File: config.mk
export PLATFORM = asap7
export DESIGN_NAME = wb_port_arbiter
export DESIGN_NICKNAME = d
export VERILOG_FILES = /design/src/rtl/wb_port_arbiter.sv
export SDC_FILE = /design/constraint.sdc
export NUM_CORES = 1
export LEC_CHECK = 0
export BUFFER_PORTS_ARGS = -buffer_cell BUFx3_ASAP7_75t_R
export CORE_UTILIZATION = 55
export CORNER = WC
export CTS_BUF_LIST = BUFx16f_ASAP7_75t_R
export CTS_CLUSTER_DIAMETER = 30
export DETAILED_ROUTE_END_ITERATION = 7
export PLACE_DENSITY = 0.82
export SLEW_MARGIN = 25
export SYNTH_ARGS = -nofsm -noshare
export SYNTH_HDL_FRONTEND = slang
export SYNTH_SLANG_ARGS = --single-unit
File: constraint.sdc
# times in ps, capacitances in fF
create_clock -name clk -period 490 [get_ports clk]
set_input_delay 49 -clock clk [delete_from_list [all_inputs] [get_ports clk]]
set_output_delay 49 -clock clk [all_outputs]
set_load 0.5 [all_outputs]
File: src/rtl/wb_port_arbiter.sv
// Register-file write-port arbiter between the in-order WB stage and a 1-entry
// mul/div result buffer, with starvation limit and WAW ordering.
module wb_port_arbiter #(
    parameter int DATA_W     = 32,
    parameter int ADDR_W     = 5,
    parameter int STARVE_MAX = 4
) (
    input  logic              clk,
    input  logic              rst_n,
    input  logic              pipe_wen,
    input  logic [ADDR_W-1:0] pipe_waddr,
    input  logic [DATA_W-1:0] pipe_wdata,
    output logic              pipe_stall,
    input  logic              md_valid,
    input  logic [ADDR_W-1:0] md_waddr,
    input  logic [DATA_W-1:0] md_wdata,
    output logic              md_ready,
    output logic              md_pending,
    output logic [ADDR_W-1:0] pending_waddr,
    output logic              rf_we,
    output logic [ADDR_W-1:0] rf_waddr,
    output logic [DATA_W-1:0] rf_wdata
);

    localparam int CNT_W = $clog2(STARVE_MAX + 1);
    localparam logic [CNT_W-1:0] STARVE_LIM = CNT_W'(STARVE_MAX);

    typedef enum logic {EMPTY = 1'b0, HELD = 1'b1} buf_state_t;

    buf_state_t        state, state_nxt;
    logic [ADDR_W-1:0] buf_waddr;
    logic [DATA_W-1:0] buf_wdata;
    logic [CNT_W-1:0]  starve_cnt, starve_nxt;
    logic              buf_valid, pipe_req, capture, grant_buf, grant_pipe;

    function automatic logic [CNT_W-1:0] sat_inc(input logic [CNT_W-1:0] v);
        return (v == STARVE_LIM) ? v : v + 1'b1;
    endfunction

    assign buf_valid     = (state == HELD);
    assign pipe_req      = pipe_wen && (pipe_waddr != '0);
    assign capture       = !buf_valid && md_valid && (md_waddr != '0);
    assign md_ready      = !buf_valid;
    assign md_pending    = buf_valid;
    assign pending_waddr = buf_waddr;

    // A same-address WB write must wait so the older mul/div result lands first.
    assign grant_buf  = buf_valid && (!pipe_req || (starve_cnt == STARVE_LIM)
                                      || (pipe_waddr == buf_waddr));
    assign grant_pipe = pipe_req && !grant_buf;
    assign pipe_stall = pipe_req && grant_buf;

    always_comb begin
        state_nxt  = state;
        starve_nxt = starve_cnt;
        case (state)
            EMPTY: begin
                starve_nxt = '0;
                if (capture) state_nxt = HELD;
            end
            HELD: begin
                if (grant_buf) begin
                    state_nxt  = EMPTY;
                    starve_nxt = '0;
                end else if (grant_pipe) begin
                    starve_nxt = sat_inc(starve_cnt);
                end
            end
            default: state_nxt = EMPTY;
        endcase
    end

    always_ff @(posedge clk or negedge rst_n) begin
        if (!rst_n) begin
            state      <= EMPTY;
            starve_cnt <= '0;
            buf_waddr  <= '0;
            buf_wdata  <= '0;
        end else begin
            state      <= state_nxt;
            starve_cnt <= starve_nxt;
            if (capture) begin
                buf_waddr <= md_waddr;
                buf_wdata <= md_wdata;
            end
        end
    end

    // Registered write port: the winner of cycle N reaches the regfile at edge N+1.
    always_ff @(posedge clk or negedge rst_n) begin
        if (!rst_n) begin
            rf_we    <= 1'b0;
            rf_waddr <= '0;
            rf_wdata <= '0;
        end else begin
            rf_we <= grant_buf | grant_pipe;
            if (grant_buf) begin
                rf_waddr <= buf_waddr;
                rf_wdata <= buf_wdata;
            end else if (grant_pipe) begin
                rf_waddr <= pipe_waddr;
                rf_wdata <= pipe_wdata;
            end
        end
    end

endmodule

==> summary.txt, run 1 <==
Outcome
  – Status: complete, no violations

Clock network
  – Hold buffers post-CTS: 0
  – CTS tree: built
  – H-tree depth: 3
  – Clock sinks: 79
  – CTS clock-pin slew for the worst setup and hold paths: about 15 ps
  – Clock Tree Buf Depth: 2
  – Root buf cell: BUFx16f
  – Postcts setup bufs: 0
  – CTS Buf Count: 9
  – Latest clock arrival within the worst-skew pair: 65 ps
  – CTS-repair resized insts: 0

Routing
  – DRC: 0
  – Final wirelength: approximately 1300 um
  – Drt wl/cell: between 1.5 and 2 um
  – Initial DRC count: 143
  – First-pass DRT Iterations: 3
  – Vias: 4326
  – Final ANT Viol Nets: 0
  – Vias per cell: between 6 and 7

Die
  – Ports: 124
  – Die Height: 12.9 um
  – Core box area: about 120 um2
  – Die area: roughly 170 um2
  – Starting Density: 0.559
  – Row Count: 40
  – Die width: roughly 13 um

Yosys
  – Post-synth top area share: 0.455
  – Yosys warning count: 1
  – Area leader, netlist: DFFASRHQNx1
  – Synth Area per Inst: 0.164 um2
  – Sequential element share of the synthesized area: 0.455
  – FF+latch count, synth: between 70 and 80
  – Synthesized area: 65.9 um2
  – Cells after Synth: ~400
  – Post-synthesis cell type count: 28
  – Synth top area cells: DFFASRHQNx1 (45%), AO211x2 (13%), AOI211x1 (9.8%), NOR2x1 (9.0%), AND2x2 (5.4%)

Power and ir drop
  – Reg power frac: 0.386
  – Int Power: 388 uW
  – Logic pwr share: 0.323
  – Switching share of power: 0.311
  – P_leak: 0.772 uW
  – Clock share of power: 0.292
  – Switching pwr: 176 uW
  – Max VDD drop: 4.30 mV
  – PwrDens: 6710 nW/um2

Global route
  – Vias in the first global route: 4379
  – First-pass GRT wire length: 2130 um
  – Largest net degree at the start of global routing: 52
  – All-Layer GR Usage: 0.0998
  – Global route overflow: 0

Cells and area
  – ANT cells: 0
  – Final instance area: 84.1 um2
  – Fraction of layout cells with a size suffix above 1: 0.397
  – Nets@finish: 675
  – Area Overhead vs Synth: 27.7%
  – FILL cells: ~590

Setup path
  – Reg2reg setup slack: 44 ps
  – RR Endpoint: rf_wdata[31]$_DFFE_PN0P_
  – Crit Path Max Fanout: 4
  – Worst EP required: between 400 and 500 ps
  – Worst R2R Path Depth: 5
  – Worst reg2reg startpoint: pending_waddr[0]$_DFFE_PN0P_
  – Kind of start point of the critical path: flip-flop
  – Data arrival time of the critical path: 410 ps
  – WS Path Type: reg -> out
  – Worst setup EP type: primary output

Timing
  – Fin Clk Skew: between 4 and 5 ps
  – Crit path time final: 459 ps
  – Fin. Hold Viols: 0
  – Setup TNS: 0 ps
  – Max Fclk: 2180 MHz
  – Fin. max-slew vios: 0
  – Final setup fails: 0
  – Tcrit/Tclk final: 0.937
  – Worst slew pin tran: 226 ps
  – Slew HR: 0.293
  – RSZ-0062 raised after global routing: no

Placed design
  – Global placement routability congestion: between 0.5 and 0.6
  – Dpl hpwl: 1000 um
  – Placed inst area: 80.8 um2
  – PortBufs: ~120

Min path
  – Tightest Hold Check Type: in -> async

Job
  – Max-Cap Viols: 0
logic make-up (layout without fill, tap and decap cells):
kind of cell	Yosys count	after routing	share of synthesized area
and+or+nand+nor	123	123	0.166
AOI/OAI and AO/OA	115	115	0.284
other	1	79	0.000664
DFF	79	79	0.455
xor gates and xnor gates	6	6	0.0153
buffers and inverters	78	200	0.0797
power by group through the flow:
stage,logic [uW],registers (uW),clock network [uW]
floorplan,128,214,0
global placement,180,218,0
detailed placement,183,219,0
CTS,183,218,166
global route,192,220,172
finish,182,218,165
flip-flops by register name (all words and copies together), names as in the netlist:
name and cells:
rf_wdata 32, pending_waddr 5, rf_waddr 5, starve_cnt 3
rf_we 1, md_pending 1, buf_wdata 32
metal layers:
layer,wire length [um],global-route usage,vias up
M2,472,0.218,2328
M7,0,0,-
M5,61,0.0363,0
M6,0,0,0
M4,150,0.0366,69
M3,643,0.201,280
M1,-,-,1649
Yosys cell counts (all sizes together):
library cell	number
NAND2	3
OR3	1
NOR2	68
OR5	3
AND2	41
XOR2	1
AO21	37
BUF	33
INV	45
OA211	1
AOI211	37
AO221	1
TIEHI	1
AND3	5
NAND3	1
AO211	36
XNOR2	5
AO32	1
DFFASRHQN	79
OAI21	1
AND4	1
OA21	1
placed cells by master (no fill, tap or decap):
cell,n
NAND3x1,1
AND2x2,41
AO211x2,36
OAI21x1,1
OA211x2,1
AOI211x1,37
AND3x1,5
BUFx5,2
BUFx16f,9
OR3x1,1
AO221x1,1
BUFx2,6
OR5x1,3
AO21x1,36
AO21x2,1
INVx1,44
XNOR2x2,2
NAND2x1,3
INVx2,2
XOR2x2,1
TIEHIx1,79
XNOR2x1,3
BUFx6f,4
AND4x1,1
NOR2x1,68
BUFx3,127
AO32x1,1
DFFASRHQNx1,79
OA21x2,1
INVx3,6
stage by stage:
stage | util | cells | setup WS, ps | total power, uW | hold WS, ps
after global routing | 0.714 | 682 | 21.8 | 584 | 3.15
after global placement | 0.686 | 666 | 63.0 | 398 | 73.9
after floorplan | - | 480 | 69.1 | 342 | 20.8
after CTS | 0.714 | 682 | 29.5 | 568 | 2.32
after detailed placement | 0.686 | 666 | 51.8 | 402 | 74.3
final | 0.714 | 682 | 31.1 | 564 | 0.667
cell type report:
cell class                 instances  area, um2  area share
clock buffer                       9       2.89      0.0343
clock inverter                     7      0.481     0.00572
inverter                          45       2.00      0.0237
multi-input combinational        244       30.7       0.364
sequential                        79       29.9       0.356
tap                               80       2.33      0.0277
tie                               79       3.46      0.0411
timing repair buffer             139       12.4       0.147
worst max path at each step:
| stage | start | to | cells past startpoint |
|---|---|---|---|
| 2_1_floorplan | pending_waddr[0]$_DFFE_PN0P_ | rf_waddr[1]$_DFFE_PN0P_ | 6 |
| 3_3_place_gp | pending_waddr[0]$_DFFE_PN0P_ | rf_wdata[29]$_DFFE_PN0P_ | 5 |
| 3_5_place_dp | pending_waddr[0]$_DFFE_PN0P_ | rf_wdata[10]$_DFFE_PN0P_ | 5 |
| 4_1_cts | pending_waddr[0]$_DFFE_PN0P_ | pipe_stall | 5 |
| 5_1_grt | pending_waddr[1]$_DFFE_PN0P_ | pipe_stall | 5 |
| 6_report | pending_waddr[0]$_DFFE_PN0P_ | pipe_stall | 5 |
critical path: stages, from the launching register on:
cell,delay [ps]
DFFASRHQNx1,99
XNOR2x2,63
OR5x1,81
AO21x2,51
NOR2x1,21
BUFx3,27
(Power assumes the default switching activity.)
==> run 2: changes to the inputs <==
CORE_UTILIZATION = 59   (was 55)
PLACE_DENSITY = 0.87   (was 0.82)
clock period = 570 ps   (was 490 ps; I/O delays follow)
==> summary.txt, run 2 (same netlist as run 1, synthesis figures left out) <==
Cells and area
  – Nets@finish: 673 (-0.30%)
  – Most common cell after layout, fill and taps aside: BUFx3
  – FILL cells: 507 (-14%)
  – Fraction of layout cells with a size suffix above 1: 0.392 (-0.00534)
  – ANT cells: 0 (unchanged)
  – Regs by FF count: buf_wdata: 32 flops, rf_wdata: 32 flops
  – Area Overhead vs Synth: 27.3%
  – Most frequent cells in the layout: BUFx3 (129), DFFASRHQNx1 (79), TIEHIx1 (79)

Timing
  – Slew HR: 0.334 (+0.0407)
  – Crit path time final: slightly below 500 ps
  – RSZ-0062 raised after global routing: no
  – Fin. Hold Viols: 0 (unchanged)
  – Worst slew pin tran: 213 ps (-13.0 ps)
  – Tcrit/Tclk final: 0.865
  – Fin Clk Skew: 5.42 ps (+1.22 ps)
  – Setup TNS: 0 ps (unchanged)
  – Max Fclk: 2030 MHz
  – Fin. max-slew vios: 0 (unchanged)
  – Final setup fails: 0 (unchanged)

Routing
  – Vias per cell: 6.59 (+4.0%)
  – Drt wl/cell: 2.00 um (+2.7%)
  – Final wirelength: 1350 um (+1.8%)
  – First-pass DRT Iterations: 4 (+1)
  – DRC: 0 (unchanged)
  – M2 Routed Length: 451 um (-4.4%)
  – Initial DRC count: 165 (+15%)
  – Vias: 4458 (+3.1%)
  – M3 wire length: 672 um (+4.5%)
  – Final ANT Viol Nets: 0 (unchanged)
  – WL M4: 165 um (+10%)

Job
  – Max-Cap Viols: 0 (unchanged)

Power and ir drop
  – P_leak: 0.768 uW (-0.52%)
  – Total power: 483 uW (-14%)
  – Max VDD drop: 3.56 mV (-17%)
  – PwrDens: 5760 nW/um2 (-14%)

Die
  – Row Count: 38 (-5.0%)
  – Die area: 158 um2 (-5.8%)
  – Core box area: 108 um2 (-8.3%)
  – Die width: 12.6 um (-2.9%)
  – Starting Density: 0.610 (+0.0506)
  – Ports: 124 (unchanged)
  – Die Height: 12.6 um (-2.9%)

Setup path
  – Kind of start point of the critical path: flip-flop
  – Worst setup EP type: primary output
  – WS Path Type: reg -> out
  – Crit Path Max Fanout: 12 (+8)
  – Worst EP required: 513 ps (+72 ps)
  – Data arrival time of the critical path: 436 ps (+26 ps)

Placed design
  – Dpl hpwl: 985 um (-1.5%)
  – Global placement routability congestion: 0.538 (+0.28%)
  – PortBufs: 123 (unchanged)

Clock network
  – Latest clock arrival within the worst-skew pair: 66 ps (about the same)
  – Root buf cell: BUFx16f
  – CTS Buf Count: 9 (unchanged)
  – Postcts setup bufs: 0 (unchanged)
  – CTS clock-pin slew for the worst setup and hold paths: 15 ps (about the same)
  – CTS tree: built
  – H-tree depth: 3 (unchanged)
  – Clock Tree Buf Depth: 2 (unchanged)
  – Clock sinks: 79 (unchanged)

Global route
  – Largest net degree at the start of global routing: 53 (+1.9%)
  – Global route overflow: 0 (unchanged)
  – First-pass GRT wire length: 2170 um (+1.7%)
  – Vias in the first global route: 4309 (-1.6%)
  – All-Layer GR Usage: 0.105 (+0.00563)

Min path
  – Tightest Hold Check Type: in -> async

Outcome
  – Status: complete, no violations
[run 2: changes by cell type in the layout (fill, tap and decap cells not counted), sizes merged]
cell,previous run,this run
BUF,148,146
[run 2: metrics by stage]
step	hold slack (ps)	std cells	cell area (um2)	utilization	setup WS, ps
floorplan	28.8	480	69.3	-	149
global placement	91.0	657	80.0	0.741	120
detailed placement	91.5	657	80.0	0.741	110
CTS	19.5	673	83.3	0.771	77.5
global route	18.4	676	83.9	0.777	63.6
finish	18.0	676	83.9	0.777	77.1
[run 2: path summary, 6_finish.rpt]
kind	start	endpoint	slack [ps]	cells after the start
worst max-delay path	pending_waddr[0]$_DFFE_PN0P_	pipe_stall	77	5
worst min-delay path	rst_n	rf_wdata[20]$_DFFE_PN0P_	18	2
worst max register to register	pending_waddr[4]$_DFFE_PN0P_	starve_cnt[2]$_DFF_PN0_	101	5
worst min register to register	buf_wdata[0]$_DFFE_PN0P_	buf_wdata[0]$_DFFE_PN0P_	108	2
max in group asynchronous	rst_n	rf_wdata[15]$_DFFE_PN0P_	333	5
min in group clk	md_wdata[1]	buf_wdata[1]$_DFFE_PN0P_	20	2
[run 2: worst max-delay path: stages (launching register included)]
cell         delay (ps)
DFFASRHQNx1         100
XNOR2x2              65
OR5x1                74
AO21x2               73
NOR2x1               27
BUFx3                31
[run 2: what timing repair did]
| action | CTS | global route |
|---|---|---|
| hold buffers | 0 | 1 |
| hold endpoints to repair | 0 | 15 |
| gates resized for setup | 0 | 0 |
| setup endpoints to repair | 0 | 0 |
[run 2: power by group]
group          internal, uW  switching [uW]
registers               159            28.8
clock network          86.9            52.3
logic                  86.1            69.3
[run 2: layer usage]
layer / vias up / part of all wire / global-route usage
M1: 1642 / - / -
M2: 2374 / 0.33 / 0.231
M3: 364 / 0.50 / 0.208
M4: 78 / 0.12 / 0.0375
M5: 0 / 0.047 / 0.0422
M6: 0 / 0 / 0
M7: - / 0 / 0
[run 2: cell type report]
class	count	area, um2	area share
tap	76	2.22	0.0264
timing repair buffer	137	12.3	0.147
clock inverter	7	0.394	0.00469
multi-input combinational	244	30.7	0.365
clock buffer	9	2.89	0.0344
tie	79	3.46	0.0412
inverter	45	2.00	0.0238
sequential	79	29.9	0.357
==> run 3: changes to the inputs <==
CORE_UTILIZATION = 40   (was 59)
PLACE_DENSITY = not set   (was 0.87)
==> summary.txt, run 3 (same netlist as run 1, synthesis figures left out) <==
Outcome
  – Status: complete, no violations

Power and ir drop
  – PwrDens: 5730 nW/um2 (-0.45%)
  – Max VDD drop: 1.79 mV (-50%)
  – Total power: 485 uW (+0.33%)
  – P_leak: 0.772 uW (+0.55%)

Cells and area
  – ANT cells: 0 (unchanged)
  – Fraction of layout cells with a size suffix above 1: 0.392 (+0.000654)
  – Regs by FF count: buf_wdata: 32 flops, rf_wdata: 32 flops
  – Most common cell after layout, fill and taps aside: BUFx3
  – Most frequent cells in the layout: BUFx3 (127), DFFASRHQNx1 (79), TIEHIx1 (79)
  – Nets@finish: 673 (unchanged)
  – Area Overhead vs Synth: 28.3%
  – Layout Cells excl Fill: 693 (+2.5%)
  – Final instance area: 84.5 um2 (+0.78%)

Timing
  – Fin. max-slew vios: 0 (unchanged)
  – Fin Clk Skew: 4.20 ps (-1.22 ps)
  – Setup TNS: 0 ps (unchanged)
  – RSZ-0062 raised after global routing: no
  – Slew HR: 0.440 (+0.106)
  – Fin. Hold Viols: 0 (unchanged)
  – Worst hold-check slack: 14.9 ps (-3.09 ps)
  – Crit path time final: 505 ps (+12.1 ps)
  – Worst slew pin tran: 179 ps (-34.0 ps)
  – Tcrit/Tclk final: 0.886 (+0.0212)
  – Max Fclk: 1980 MHz (-2.4%)
  – Final setup fails: 0 (unchanged)

Global route
  – Global route overflow: 0 (unchanged)
  – Vias in the first global route: 4341 (+0.74%)
  – Largest net degree at the start of global routing: 46 (-13%)
  – All-Layer GR Usage: 0.0806 (-0.0249)
  – First-pass GRT wire length: 2260 um (+4.5%)

Clock network
  – H-tree depth: 3 (unchanged)
  – Root buf cell: BUFx16f
  – Clock sinks: 79 (unchanged)
  – Clock Tree Buf Depth: 2 (unchanged)
  – Latest clock arrival within the worst-skew pair: 66 ps (about the same)
  – CTS tree: built
  – CTS-repair resized insts: 0 (unchanged)
  – CTS Buf Count: 9 (unchanged)
  – CTS clock-pin slew for the worst setup and hold paths: 16 ps (about the same)

Setup path
  – WS Path Type: reg -> reg
  – Worst EP required: 601 ps (+88 ps)
  – Kind of start point of the critical path: flip-flop
  – Data arrival time of the critical path: 536 ps (+101 ps)
  – Worst setup EP type: flip-flop
  – Crit Path Max Fanout: 19 (+7)

Routing
  – First-pass DRT Iterations: 3 (-1)
  – Initial DRC count: 143 (-13%)
  – Vias: 4380 (-1.7%)
  – M2 Routed Length: 584 um (+29%)
  – Drt wl/cell: 2.06 um (+3.0%)
  – DRC: 0 (unchanged)
  – Vias per cell: 6.32 (-4.2%)
  – Final wirelength: 1430 um (+5.5%)
  – M3 wire length: 670 um (-0.30%)
  – WL M4: 110 um (-33%)
  – Final ANT Viol Nets: 0 (unchanged)

Placed design
  – Placed cell count: 677 (+3.0%)
  – Dpl hpwl: 1040 um (+5.3%)
  – Global placement routability congestion: 0.556 (+3.5%)
  – Placed inst area: 81.2 um2 (+1.5%)
  – PortBufs: 123 (unchanged)

Job
  – Max-Cap Viols: 0 (unchanged)

Min path
  – Tightest Hold Check Type: in -> async

Die
  – Die width: 14.8 um (+18%)
  – Die Height: 14.8 um (+18%)
  – Die area: 220 um2 (+39%)
  – Starting Density: 0.406 (-0.204)
  – Row Count: 47 (+24%)
  – Ports: 124 (unchanged)
  – Core box area: 162 um2 (+50%)
## run 3: cell types whose count changed in the layout (fill, tap and decap cells not counted)
cell / delta
BUFx12: -1
BUFx3: -2
INVx2: -2
BUFx12f: +1
INVx3: +2
BUFx6f: +2
INVx1: -1
## run 3: area by class of cell
cell class / instances / area [um2]
Tie cell: 79 / 3.46
Inverter: 45 / 2.00
Multi-Input combinational cell: 244 / 30.7
Clock inverter: 6 / 0.379
Sequential cell: 79 / 29.9
Fill cell: 836 / 77.9
Clock buffer: 9 / 2.89
Tap cell: 94 / 2.74
Timing Repair Buffer: 137 / 12.5
## run 3: metal layers
layer  GRT usage  vias to the layer above  part of all wire
M1             -                     1643                 -
M2         0.185                     2428              0.41
M3         0.151                      233              0.47
M4        0.0277                       76             0.077
M5        0.0327                        0             0.044
M6             0                        0                 0
M7             0                        -                 0
## run 3: path summary, 6_finish.rpt
| check | start | endpoint | slack (ps) | cells past startpoint |
|---|---|---|---|---|
| max in group asynchronous | rst_n | buf_wdata[4]$_DFFE_PN0P_ | 373 | 5 |
| setup / recovery | starve_cnt[1]$_DFF_PN0_ | rf_wdata[19]$_DFFE_PN0P_ | 65 | 5 |
| min in group clk | md_wdata[8] | buf_wdata[8]$_DFFE_PN0P_ | 21 | 2 |
| hold reg to reg | buf_wdata[0]$_DFFE_PN0P_ | buf_wdata[0]$_DFFE_PN0P_ | 107 | 2 |
| setup reg to reg | starve_cnt[1]$_DFF_PN0_ | rf_wdata[19]$_DFFE_PN0P_ | 65 | 5 |
| hold / removal | rst_n | buf_wdata[22]$_DFFE_PN0P_ | 15 | 2 |
## run 3: metrics by stage
stage / utilization / setup WS [ps]
floorplan: - / 149
global placement: 0.497 / 79.2
detailed placement: 0.500 / 72.5
CTS: 0.521 / 69.1
global route: 0.521 / 47.8
finish: 0.521 / 65.0
## run 3: power breakdown
group	internal, uW	switching [uW]
sequential	159	28.1
clock	87.1	53.6
combinational	86.5	69.7
## run 3: worst max-delay path, stage by stage (launching register included)
cell and delay, ps:
DFFASRHQNx1 113, NAND2x1 34, OA211x2 86, AO21x2 78, BUFx3 84, AO211x2 66
## run 3: what timing repair did
| item | in CTS | in global routing |
|---|---|---|
| endpoints found under the hold margin | 11 | 0 |
| setup endpoints to repair | 0 | 0 |
| setup buffers | 0 | 0 |
| hold buffers | 1 | 0 |
